[config.mk]
export PLATFORM = ihp-sg13g2
export DESIGN_NAME = cdb_writeback_arbiter
export DESIGN_NICKNAME = d
export VERILOG_FILES = /design/src/rtl/cdb_writeback_arbiter_pkg.sv /design/src/rtl/cdb_result_fifo.sv /design/src/rtl/cdb_writeback_arbiter.sv
export SDC_FILE = /design/constraint.sdc
export NUM_CORES = 1
export LEC_CHECK = 0
export ABC_AREA = 1
export BUFFER_PORTS_ARGS = -buffer_cell sg13g2_buf_1
export CAP_MARGIN = 20
export CORE_MARGIN = 18
export CORE_UTILIZATION = 35
export DETAILED_ROUTE_END_ITERATION = 6
export GPL_ROUTABILITY_DRIVEN = 1
export SYNTH_ARGS = -nofsm -noshare
export SYNTH_HDL_FRONTEND = slang
export SYNTH_SLANG_ARGS = --single-unit
[constraint.sdc]
create_clock -name clk -period 4.4 [get_ports clk]
set_clock_uncertainty 0.1 [all_clocks]
set_input_delay 0.66 -clock clk [delete_from_list [all_inputs] [get_ports clk]]
set_output_delay 0.66 -clock clk [all_outputs]
set_load 0.01 [all_outputs]
[src/rtl/cdb_writeback_arbiter_pkg.sv]
// ============================================================================
// Module      : cdb_writeback_arbiter_pkg
// Description : Shared types and unit indices for the CDB writeback path.
// Revision    : 1.0 - initial release
// ============================================================================
`default_nettype none

package cdb_writeback_arbiter_pkg;

   localparam int CDB_ROB_IDX_WIDTH = 5;

   localparam int FU_ALU = 0;
   localparam int FU_MUL = 1;
   localparam int FU_BR  = 2;
   localparam int FU_MEM = 3;

   typedef struct packed {
      logic [CDB_ROB_IDX_WIDTH-1:0] rob_idx;
      logic [4:0]                   rd_addr;
      logic [31:0]                  data;
      logic                         regf_we;
   } cdb_result_t;

endpackage

`default_nettype wire

[src/rtl/cdb_result_fifo.sv]
// ============================================================================
// Module      : cdb_result_fifo
// Description : Per-unit result FIFO; simultaneous push and pop keep order.
// Revision    : 1.0 - initial release
// ============================================================================
`default_nettype none

module cdb_result_fifo
   import cdb_writeback_arbiter_pkg::*;
#(
   parameter int DEPTH = 2
) (
   input  logic        clk,
   input  logic        rst,
   input  logic        push,
   input  logic        pop,
   input  logic        flush,
   input  cdb_result_t push_data,
   output logic        full,
   output logic        empty,
   output cdb_result_t head
);

   localparam int c_ptr_w = $clog2(DEPTH);
   localparam int c_cnt_w = c_ptr_w + 1;

   cdb_result_t        r_mem [DEPTH];
   logic [c_ptr_w-1:0] r_wr_ptr;
   logic [c_ptr_w-1:0] r_rd_ptr;
   logic [c_cnt_w-1:0] r_count;

   always_ff @(posedge clk) begin
      if (rst || flush) begin
         r_wr_ptr <= '0;
         r_rd_ptr <= '0;
         r_count  <= '0;
      end else begin
         if (push)
            r_wr_ptr <= r_wr_ptr + c_ptr_w'(1);
         if (pop)
            r_rd_ptr <= r_rd_ptr + c_ptr_w'(1);
         case ({push, pop})
            2'b10:   r_count <= r_count + c_cnt_w'(1);
            2'b01:   r_count <= r_count - c_cnt_w'(1);
            default: r_count <= r_count;
         endcase
      end
   end

   // Storage needs no reset; pointers alone define what is valid.
   always_ff @(posedge clk) begin
      if (push)
         r_mem[r_wr_ptr] <= push_data;
   end

   assign full  = (r_count == c_cnt_w'(DEPTH));
   assign empty = (r_count == '0);
   assign head  = r_mem[r_rd_ptr];

endmodule

`default_nettype wire

[src/rtl/cdb_writeback_arbiter.sv]
// ============================================================================
// Module      : cdb_writeback_arbiter
// Description : Buffers per-unit results and broadcasts one per cycle on a
//               registered CDB. CDB_ARB_FIXED_PRIO_EN selects fixed priority.
// Revision    : 1.0 - initial release
// ============================================================================
`default_nettype none

module cdb_writeback_arbiter
   import cdb_writeback_arbiter_pkg::*;
#(
   parameter int NUM_FU        = 4,
   parameter int ROB_IDX_WIDTH = CDB_ROB_IDX_WIDTH,
   parameter int BUF_DEPTH     = 2
) (
   input  logic                              clk,
   input  logic                              rst,
   input  logic                              flush,
   input  logic [NUM_FU-1:0]                 fu_valid,
   output logic [NUM_FU-1:0]                 fu_ready,
   input  logic [NUM_FU*ROB_IDX_WIDTH-1:0]   fu_rob_idx,
   input  logic [NUM_FU*5-1:0]               fu_rd_addr,
   input  logic [NUM_FU*32-1:0]              fu_data,
   input  logic [NUM_FU-1:0]                 fu_regf_we,
   output logic                              cdb_valid,
   output logic [$clog2(NUM_FU)-1:0]         cdb_src,
   output logic [ROB_IDX_WIDTH-1:0]          cdb_rob_idx,
   output logic [4:0]                        cdb_rd_addr,
   output logic [31:0]                       cdb_data,
   output logic                              cdb_regf_we
);

   localparam int c_src_w = $clog2(NUM_FU);

   logic [NUM_FU-1:0]  w_full;
   logic [NUM_FU-1:0]  w_empty;
   logic [NUM_FU-1:0]  w_push;
   logic [NUM_FU-1:0]  w_pop;
   cdb_result_t        w_in   [NUM_FU];
   cdb_result_t        w_head [NUM_FU];
   cdb_result_t        w_sel;
   logic               w_grant;
   logic [c_src_w-1:0] w_grant_idx;
   logic [c_src_w-1:0] w_cand;

   generate
      for (genvar i = 0; i < NUM_FU; i++) begin : g_fifo
         assign w_in[i] = {CDB_ROB_IDX_WIDTH'(fu_rob_idx[i*ROB_IDX_WIDTH +: ROB_IDX_WIDTH]),
                           fu_rd_addr[i*5 +: 5],
                           fu_data[i*32 +: 32],
                           fu_regf_we[i]};
         assign w_push[i] = fu_valid[i] && !w_full[i] && !flush;
         assign w_pop[i]  = w_grant && (w_grant_idx == c_src_w'(i));

         cdb_result_fifo #(
            .DEPTH (BUF_DEPTH)
         ) u_fifo (
            .clk       (clk),
            .rst       (rst),
            .push      (w_push[i]),
            .pop       (w_pop[i]),
            .flush     (flush),
            .push_data (w_in[i]),
            .full      (w_full[i]),
            .empty     (w_empty[i]),
            .head      (w_head[i])
         );
      end
   endgenerate

   // Ready comes from registered FIFO occupancy only, never from this cycle's grant.
   assign fu_ready = ~w_full;

`ifndef CDB_ARB_FIXED_PRIO_EN
   logic [c_src_w-1:0] r_rr_ptr;
   logic [c_src_w-1:0] w_next_ptr;

   assign w_next_ptr = (w_grant_idx == c_src_w'(NUM_FU-1)) ? '0 : w_grant_idx + c_src_w'(1);

   always_ff @(posedge clk) begin
      if (rst || flush)
         r_rr_ptr <= '0;
      else if (w_grant)
         r_rr_ptr <= w_next_ptr;
   end
`endif

   always_comb begin
      w_grant     = 1'b0;
      w_grant_idx = '0;
      w_cand      = '0;
      for (int k = 0; k < NUM_FU; k++) begin
`ifdef CDB_ARB_FIXED_PRIO_EN
         w_cand = c_src_w'(k);
`else
         w_cand = c_src_w'((int'(r_rr_ptr) + k) % NUM_FU);
`endif
         if (!w_grant && !w_empty[w_cand]) begin
            w_grant     = 1'b1;
            w_grant_idx = w_cand;
         end
      end
   end

   assign w_sel = w_head[w_grant_idx];

   always_ff @(posedge clk) begin
      if (rst || flush || !w_grant) begin
         cdb_valid   <= 1'b0;
         cdb_src     <= '0;
         cdb_rob_idx <= '0;
         cdb_rd_addr <= '0;
         cdb_data    <= '0;
         cdb_regf_we <= 1'b0;
      end else begin
         cdb_valid   <= 1'b1;
         cdb_src     <= w_grant_idx;
         cdb_rob_idx <= ROB_IDX_WIDTH'(w_sel.rob_idx);
         cdb_rd_addr <= w_sel.rd_addr;
         cdb_data    <= w_sel.data;
         // Writes to x0 are never architecturally visible.
         cdb_regf_we <= w_sel.regf_we && (w_sel.rd_addr != 5'd0);
      end
   end

endmodule

`default_nettype wire

# Word level (Yosys, flattened, before mapping)
# Memory sizes are Yosys's and may differ from the RTL's. A register that Yosys moved wholly into a read port is not among the register bits.
# Index checks and enable logic that the tools add are counted.
[totals]
ramBits = 344
latchBits = 0
mem_bits_ro = 0
n_memories = 4
in_bits = 179
ff_bits = 64
[memory_table]
columns = ["name", "depth", "word_bits", "read_ports", "rd_ports_with_merged_regs", "write_ports", "line", "text"]
rows = [
  ["g_fifo[0].u_fifo.r_mem", 2, 43, 1, 1, 1, "cdb_result_fifo.sv:27", "cdb_result_t r_mem [DEPTH];"],
  ["g_fifo[1].u_fifo.r_mem", 2, 43, 1, 1, 1, "cdb_result_fifo.sv:27", ""],
  ["g_fifo[2].u_fifo.r_mem", 2, 43, 1, 1, 1, "cdb_result_fifo.sv:27", ""],
  ["g_fifo[3].u_fifo.r_mem", 2, 43, 1, 1, 1, "cdb_result_fifo.sv:27", ""],
]
[op_classes]
div = 0
addsub = 20
order_cmp = 5
bitwise = 2
n_mul = 0
n_shift = 0
eq_ne = 15
reduce_logical = 39
mux = 41
[ops]
columns = ["cell", "n"]
rows = [
  ["$bmux 43 s2", 1],
  ["$mux 43", 2],
  ["$mux 1", 25],
  ["$eq 2x2->1 const B", 10],
  ["$logic_and 1x1->1", 16],
  ["$pmux 2 s2", 4],
  ["$add 2x1->2 const B", 6],
  ["$lt 2x3->1 const B", 4],
  ["$logic_not 1->1", 11],
  ["$eq 2x1->1 const B", 5],
  ["$logic_not 2->1", 5],
  ["$mux 2", 5],
  ["$add 1x1->1 const B", 8],
  ["$bmux 1 s2", 4],
  ["$reduce_bool 2->1", 4],
  ["$sub 2x1->2 const B", 4],
  ["$reduce_bool 5->1", 1],
  ["$add 2x2->2 const B", 2],
  ["$not 4->4", 1],
  ["$ge 3x3->1 const B", 1],
  ["$not 2->3", 1],
  ["$logic_or 1x1->1", 2],
]

# Logic depth before layout (Yosys ltp)
# Gate-level depths: netlist of run 1.
[depth]
ltp_word = 18
mapped_depth = 19
mapped_depth_nobuf = 15

# Hierarchy
# A second synthesis of run 1 with hierarchy kept.
[unflattened]
cells_unflattened = 1908
hier_area_um2 = 34383.6
[by_module_without_submodules]
columns = ["mod", "n_inst", "area_each_um2", "cells_each", "seq_area_each_um2"]
rows = [
  ["cdb_result_fifo", 4, 7393.7, 399, 4458.0],
  ["cdb_writeback_arbiter", 1, 4808.9, 312, 2351.5],
]

# Worst setup path before layout of run 1
# Ideal clock, no wire load.
[synth_timing]
kind = "input port to flip-flop"
from = "input port flush"
to = "memory g_fifo[2].u_fifo.r_mem[1][22] in the netlist's numbering"
path_slack_ns = 2.632
setup_ns = 0.130
t_arrival_ns = 1.537
path_stages = 7
path_buffers = 4
cell_sequence = "buf_1 -> nor3_1 -> nand2_1 -> buf_1 -> buf_1 -> buf_1 -> o21ai_1"
[synth_between]
elab_chain_cells = 4
[synth_lines]
columns = ["element", "line", "text"]
rows = [
  ["from (decl)", "cdb_writeback_arbiter.sv:18", "input logic flush,"],
  ["$logic_not 1->1", "cdb_writeback_arbiter.sv:52", "assign w_push[i] = fu_valid[i] && !w_full[i] && !flush;"],
  ["$logic_and 1x1->1", "cdb_writeback_arbiter.sv:52", ""],
  ["$mux 1", "cdb_result_fifo.sv:52", "if (push)"],
  ["$mux 1 (implied by the code)", "cdb_result_fifo.sv:53", "r_mem[r_wr_ptr] <= push_data;"],
  ["to (decl)", "cdb_result_fifo.sv:27", ""],
]
# No other way between the ends.

# Worst setup path after layout of run 1
[layout_timing]
from = "register r_rr_ptr[0]"
to = "register cdb_data[13]"
[layout_between]
elab_chain_cells = 16
elab_cells_between_ends = 33
cone_classes = "3 x add/sub; 19 x mux; 1 x bitwise; 10 x reduce/logical"
[layout_lines]
columns = ["element", "line", "text"]
rows = [
  ["from (decl)", "cdb_writeback_arbiter.sv:75", "logic [c_src_w-1:0] r_rr_ptr;"],
  ["from (signal assigned)", "cdb_writeback_arbiter.sv:84", "r_rr_ptr <= w_next_ptr;"],
  ["$add 2x1->2", "cdb_writeback_arbiter.sv:96", "w_cand = c_src_w'((int'(r_rr_ptr) + k) % NUM_FU);"],
  ["$bmux 1 s2", "cdb_writeback_arbiter.sv:98", "if (!w_grant && !w_empty[w_cand]) begin"],
  ["$mux 1 (implied by the code)", "cdb_writeback_arbiter.sv:98", ""],
  ["$logic_not 1->1", "cdb_writeback_arbiter.sv:98", ""],
  ["$logic_and 1x1->1", "cdb_writeback_arbiter.sv:98", ""],
  ["$mux 1", "cdb_writeback_arbiter.sv:98", ""],
  ["$logic_not 1->1", "cdb_writeback_arbiter.sv:98", ""],
  ["$logic_and 1x1->1", "cdb_writeback_arbiter.sv:98", ""],
  ["$mux 1", "cdb_writeback_arbiter.sv:98", ""],
  ["$logic_not 1->1", "cdb_writeback_arbiter.sv:98", ""],
  ["$logic_and 1x1->1", "cdb_writeback_arbiter.sv:98", ""],
  ["$mux 2", "cdb_writeback_arbiter.sv:98", ""],
  ["$not 2->3 (implied by the code)", "cdb_writeback_arbiter.sv:105", "assign w_sel = w_head[w_grant_idx];"],
  ["$bmux 43 s2", "cdb_writeback_arbiter.sv:105", ""],
  ["$mux 43 (implied by the code) (2 in a row)", "cdb_writeback_arbiter.sv:105", ""],
  ["to (signal assigned)", "cdb_writeback_arbiter.sv:120", "cdb_data <= w_sel.data;"],
  ["to (decl)", "cdb_writeback_arbiter.sv:29", "output logic [31:0] cdb_data,"],
]
# Several ways; a longest one is shown, not always the timed one. The select of a mux whose other input is x is not followed.
# A chain may end at the register's enable or synchronous reset.

==> results of run 1 <==
==> power breakdown <==
group / total, mW / internal [mW] / switching [mW]
combinational: 3.37 / 1.36 / 2.02
sequential: 7.03 / 6.65 / 0.385
clock: 3.27 / 2.15 / 1.12
==> sequential cells by signal (all words and copies together) (netlist names), named ones only <==
register                flops
cdb_data                   32
cdb_rd_addr                 5
cdb_regf_we                 1
cdb_rob_idx                 5
cdb_src                     2
cdb_valid                   1
g_fifo.u_fifo.r_count       8
g_fifo.u_fifo.r_mem       344
g_fifo.u_fifo.r_rd_ptr      4
g_fifo.u_fifo.r_wr_ptr      4
r_rr_ptr                    2
==> tightest hold or removal path, stage by stage (launching register included) <==
cell and delay, ns:
dfrbpq_1 0.17, nand2_1 0.04, o21ai_1 0.04
==> cell type report <==
class	count	area share, %
Sequential cell	412	47.76
Multi-Input combinational cell	1288	28.64
Tie cell	412	7.075
Timing Repair Buffer	410	7.045
Clock buffer	65	6.976
Inverter	189	2.481
Clock inverter	1	0.02576
==> how the worst min path moves through the flow <==
stage | slack [ns] | end | start
finish | 0.18 | g_fifo[1].u_fifo.r_mem[1][14] | g_fifo[1].u_fifo.r_mem[1][14]
global route | 0.20 | g_fifo[0].u_fifo.r_mem[1][13] | g_fifo[0].u_fifo.r_mem[1][13]
CTS | 0.19 | g_fifo[3].u_fifo.r_mem[1][10] | g_fifo[3].u_fifo.r_mem[1][10]
detailed placement | 0.18 | g_fifo[3].u_fifo.r_mem[1][10] | g_fifo[3].u_fifo.r_mem[1][10]
global placement | 0.17 | flop | g_fifo[3].u_fifo.r_rd_ptr
floorplan | 0.16 | flop | g_fifo[3].u_fifo.r_rd_ptr
==> cell usage after synthesis <==
master / instances / share of area [%]
nand2_1: 384 / 8.0
buf_4: 10 / 0.42
buf_2: 16 / 0.42
xnor2_1: 3 / 0.12
nand2b_1: 139 / 3.6
a21oi_2: 2 / 0.083
inv_2: 4 / 0.083
nor2_2: 13 / 0.41
tiehi: 1 / 0.021
dfrbpq_1: 412 / 58
nand3_1: 18 / 0.47
nand4_1: 5 / 0.16
nand2b_2: 12 / 0.50
nor2b_1: 2 / 0.052
mux2_1: 100 / 5.2
buf_16: 2 / 0.26
nor3_1: 3 / 0.078
buf_8: 14 / 0.95
nor2_1: 21 / 0.44
and2_1: 31 / 0.81
nand2_2: 13 / 0.41
xor2_1: 3 / 0.12
o21ai_1: 433 / 11
inv_1: 184 / 2.9
inv_8: 1 / 0.052
a22oi_1: 43 / 1.3
nor2b_2: 1 / 0.036
a21oi_1: 62 / 1.6
buf_1: 108 / 2.2
==> stage by stage <==
| step | cell area (µm²) | utilization (%) | power [mW] | hold WS (ns) |
|---|---|---|---|---|
| detailed placement | 39300 | 39.78 | 10.44 | 0.1793 |
| global placement | 39300 | 39.78 | 10.33 | 0.1727 |
| finish | 42260 | 42.78 | 13.68 | 0.1827 |
| CTS | 42260 | 42.78 | 13.73 | 0.1866 |
| floorplan | 37820 | - | 9.672 | 0.1634 |
| global route | 42260 | 42.78 | 14.32 | 0.2004 |
==> cell families after synthesis <==
group / after synthesis / synth area share (%)
AOI/OAI and AO/OA: 540 / 14.31
xor gates and xnor gates: 6 / 0.2500
buffers and inverters: 339 / 7.302
DFF: 412 / 57.94
muxes: 100 / 5.208
other: 1 / 0.02083
and+or+nand+nor: 642 / 14.97
==> per-layer routing <==
| layer | vias to the layer above | global-route usage (%) | routed length [µm] |
|---|---|---|---|
| Metal4 | 4 | 0.08183 | 1056 |
| Metal5 | - | 0 | 46 |
| Metal1 | 8014 | - | - |
| Metal3 | 179 | 13.81 | 36620 |
| Metal2 | 6694 | 17.42 | 37130 |
==> impl_metrics.yaml, run 1 <==
run_status:
  status: "finished, final reports clean"
routing:
  wl_per_cell_um: 26.95
  firstDrtPassIters: 4
  drt_iter0_drc: 590
  via_per_inst: 5.362
  drc: 0
  drt_wl_total_mm: 74.85
  vias: 14890
  antenna_left: 0
placement:
  place_ws_ns: 1.714
  place_inst: 2711
  port-buffer-count: 228
  gp_congestion: 0.5595
  dpl.hpwl_mm: 61.31
global_route:
  antenna_found_initial: 0
  grt_pass1_vias: 15790
  grt_overflow: 0
  grt_usage_pct: 7.754
  grt_max_degree: 9
  grt_pass1_wl_mm: 110.8
worst_setup_path:
  cp_cell_sequence: "buf_1 > inv_2 > nand2_1 > nand3_1 > and2_1 > o21ai_1 > nand2_2 > nor2_2 > buf_1 > buf_1 > buf_1 > buf_1 > nand2b_1 > and2_1 > a21oi_1"
  cp_num_cells: 15
  slowest_stage: "o21ai_1"
  path_delay_family: "buffers and inverters"
  r2r_cells: 15
  cp.required_ns: 4.46
  crit_arrival_ns: 2.78
  slowest_delay_ns: 0.34
  critPathMaxFanout: 8
  crit_type: "reg2reg"
  crit_buf_inv: 6
  crit_start: "r_rr_ptr[0]"
  path_common_cell: "buf_1"
  end_kind: "flop"
  cp-endpoint: "cdb_data[13]"
  regToRegSetupSlack_ns: 1.69
  r2r_start: "r_rr_ptr[0]"
  startpoint_type: "flop"
  crit-reg2reg-capture: "cdb_data[13]"
synthesis:
  syn_inst: 2040
  netlist_area_mm2: 0.03484
  ys_warn_count: 1
  synthDistinctLibCells: 29
  syn_area_per_cell_um2: 17.08
  synth_seq_cells: 412
  yosysSeqAreaShare_pct: 57.94
clock_network:
  cts_resized: 0
  tritoncts.num_buffers: 61
  clkTransAtPathRegs_ns: 0.03
  cts_max_level: 3
  cts_hold_buf: 0
  clockBufferDepth: 3
  clk_latency_ns: 0.29
  cts_tree: "done"
  cts_root_buf: "buf_16"
  clkSinkCount: 412
  post-cts-setup-buffers: 0
sta:
  post-route-period-util_pct: 61.70
  max_freq_mhz: 368.3
  drv_fanout: 0
  tns_ns: 0
  rsz0062_at_grt: "false"
  worstMarginPinSlew_ns: 0.4041
  max_slew_margin_pct: 83.88
  min_period_ns: 2.715
  setup_slack_ns: 1.685
  finalMaxSlewViolations: 0
  finalHoldViolations: 0
  finalSetupViolCount: 0
floorplan:
  io_pins: 229
  die_y_um: 351.5
  core_mm2: 0.09879
  die-width_um: 351.5
  start_util_pct: 35.26
  tap_cells: 0
  dieArea_mm2: 0.1235
  rows: 83
finish:
  multiInputGateArea_mm2: 0.01210
  antennaDiodeCount: 0
  n_fill_cell: 6018
  drive_gt1_share_pct: 4.069
  nets: 2953
  layout_common_cells: "o21ai_1 (433), dfrbpq_1 (412), tiehi (412), buf_1 (409), nand2_1 (384)"
  seq_area_mm2: 0.02018
  layout_commonest_cell: "o21ai_1"
  instances_no_fill: 2777
  syn_to_final_growth_pct: 21.31
worst_hold_path:
  hold_path_depth: 2
  hp-class: "reg2reg"
power:
  ir_drop_mv: 11.79
  powerDensity_mw_per_mm2: 323.7
  p_leak_nw: 3741
flow_run:
  drv_cap: 0
Power figures use the tool's default switching activity.
==> run 2, diff against run 1 <==
clock period = 2.8 ns   (was 4.4 ns; I/O delays follow)
==> impl_metrics.yaml, run 2 (synthesized netlist as in run 1, its figures left out) <==
sta:
  worstMarginPinSlew_ns: 0.4311
  fin_hold_ws_ns: 0.1859
  min_period_ns: 2.355
  drv_fanout: 0
  tns_ns: 0
  rsz0062_at_grt: "false"
  finalSetupViolCount: 0
  post-route-period-util_pct: 84.09
  setup_slack_ns: 0.4454
  max_freq_mhz: 424.7
  finalMaxSlewViolations: 0
  max_slew_margin_pct: 82.81
  finalHoldViolations: 0
routing:
  wl_per_cell_um: 27.24
  drt_iter0_drc: 619
  drt_wl_total_mm: 76.09
  firstDrtPassIters: 5
  drc: 0
  vias: 14990
  via_per_inst: 5.368
  antenna_left: 0
flow_run:
  drv_cap: 0
clock_network:
  cts_max_level: 3
  clk_latency_ns: 0.29
  clockBufferDepth: 3
  cts_root_buf: "buf_16"
  tritoncts.num_buffers: 61
  cts_resized: 0
  post-cts-setup-buffers: 0
  cts_hold_buf: 0
  clkTransAtPathRegs_ns: 0.03
  clkSinkCount: 412
  cts_tree: "done"
finish:
  seq_area_mm2: 0.02018
  layout_common_cells: "o21ai_1 (433), buf_1 (417), dfrbpq_1 (412), tiehi (412), nand2_1 (384)"
  nets: 2969
  multiInputGateArea_mm2: 0.01210
  n_fill_cell: 6032
  final_util_pct: 42.92
  largest-register: "g_fifo.u_fifo.r_mem"
  drive_gt1_share_pct: 4.332
  layout_commonest_cell: "o21ai_1"
  antennaDiodeCount: 0
  syn_to_final_growth_pct: 21.72
  instances_no_fill: 2793
  reg_top3: "g_fifo.u_fifo.r_mem x344, cdb_data x32, g_fifo.u_fifo.r_count x8"
  largest_reg_flops: 344
floorplan:
  rows: 83
  die_y_um: 351.5
  die-width_um: 351.5
  io_pins: 229
  core_mm2: 0.09879
  tap_cells: 0
  dieArea_mm2: 0.1235
  start_util_pct: 35.26
placement:
  dpl.hpwl_mm: 62.80
  port-buffer-count: 228
  gp_congestion: 0.5560
  place_ws_ns: 0.5130
  place_inst: 2727
global_route:
  grt_max_degree: 9
  grt_pass1_vias: 16010
  grt_pass1_wl_mm: 112.6
  grt_usage_pct: 7.908
  antenna_found_initial: 0
  grt_overflow: 0
worst_setup_path:
  crit_arrival_ns: 2.40
  critPathMaxFanout: 8
  cp.required_ns: 2.85
  crit_type: "reg2reg"
  startpoint_type: "flop"
  end_kind: "flop"
power:
  p_leak_nw: 3732
  ir_drop_mv: 11.45
  powerDensity_mw_per_mm2: 508.0
run_status:
  status: "finished, final reports clean"
worst_hold_path:
  hp-class: "reg2reg"
run 2: cell types whose count changed in the layout (fill, tap and decap cells not counted), sizes merged:
cell  change
buf      +16
run 2: worst paths after layout:
check,start,end,slack [ns],depth (start not counted)
max,r_rr_ptr[0],cdb_data[13],0.45,14
min,g_fifo[1].u_fifo.r_mem[1][2],g_fifo[1].u_fifo.r_mem[1][2],0.19,2
max reg2reg,r_rr_ptr[0],cdb_data[13],0.45,14
min reg2reg,g_fifo[1].u_fifo.r_mem[1][2],g_fifo[1].u_fifo.r_mem[1][2],0.19,2
run 2: through the flow:
stage	instance area (µm²)	power [mW]
finish	42400	21.54
global route	42400	22.50
CTS	42400	21.58
detailed placement	39450	16.43
global placement	39450	16.26
floorplan	37820	15.20
run 2: final cells by class:
type | count | area share [%]
Clock buffer | 65 | 6.953
Clock inverter | 1 | 0.02567
Timing Repair Buffer | 426 | 7.355
Sequential cell | 412 | 47.60
Multi-Input combinational cell | 1288 | 28.54
Tie cell | 412 | 7.051
Inverter | 189 | 2.473
run 2: per-layer routing:
| metal | wire, µm | track usage, % |
|---|---|---|
| Metal2 | 37480 | 17.85 |
| Metal3 | 37090 | 14.04 |
| Metal4 | 1403 | 0.05455 |
| Metal5 | 112 | 0 |
run 2: critical path, stage by stage, from the launching register on:
cell and delay [ns]:
dfrbpq_1 0.20, buf_1 0.16, xor2_1 0.21, nand3_1 0.18, nand2_2 0.08, nor2_2 0.06, a21oi_2 0.13, buf_1 0.22
inv_8 0.07, nor2_2 0.12, buf_1 0.22, buf_1 0.21, nand2b_1 0.09, and2_1 0.08, a21oi_1 0.08
run 2: power breakdown:
group          internal (mW)  switching (mW)  total [mW]
Sequential              10.4           0.612        11.1
Combinational           2.16            3.19        5.35
Clock                   3.37            1.75        5.13
Total                   16.0            5.55        21.5
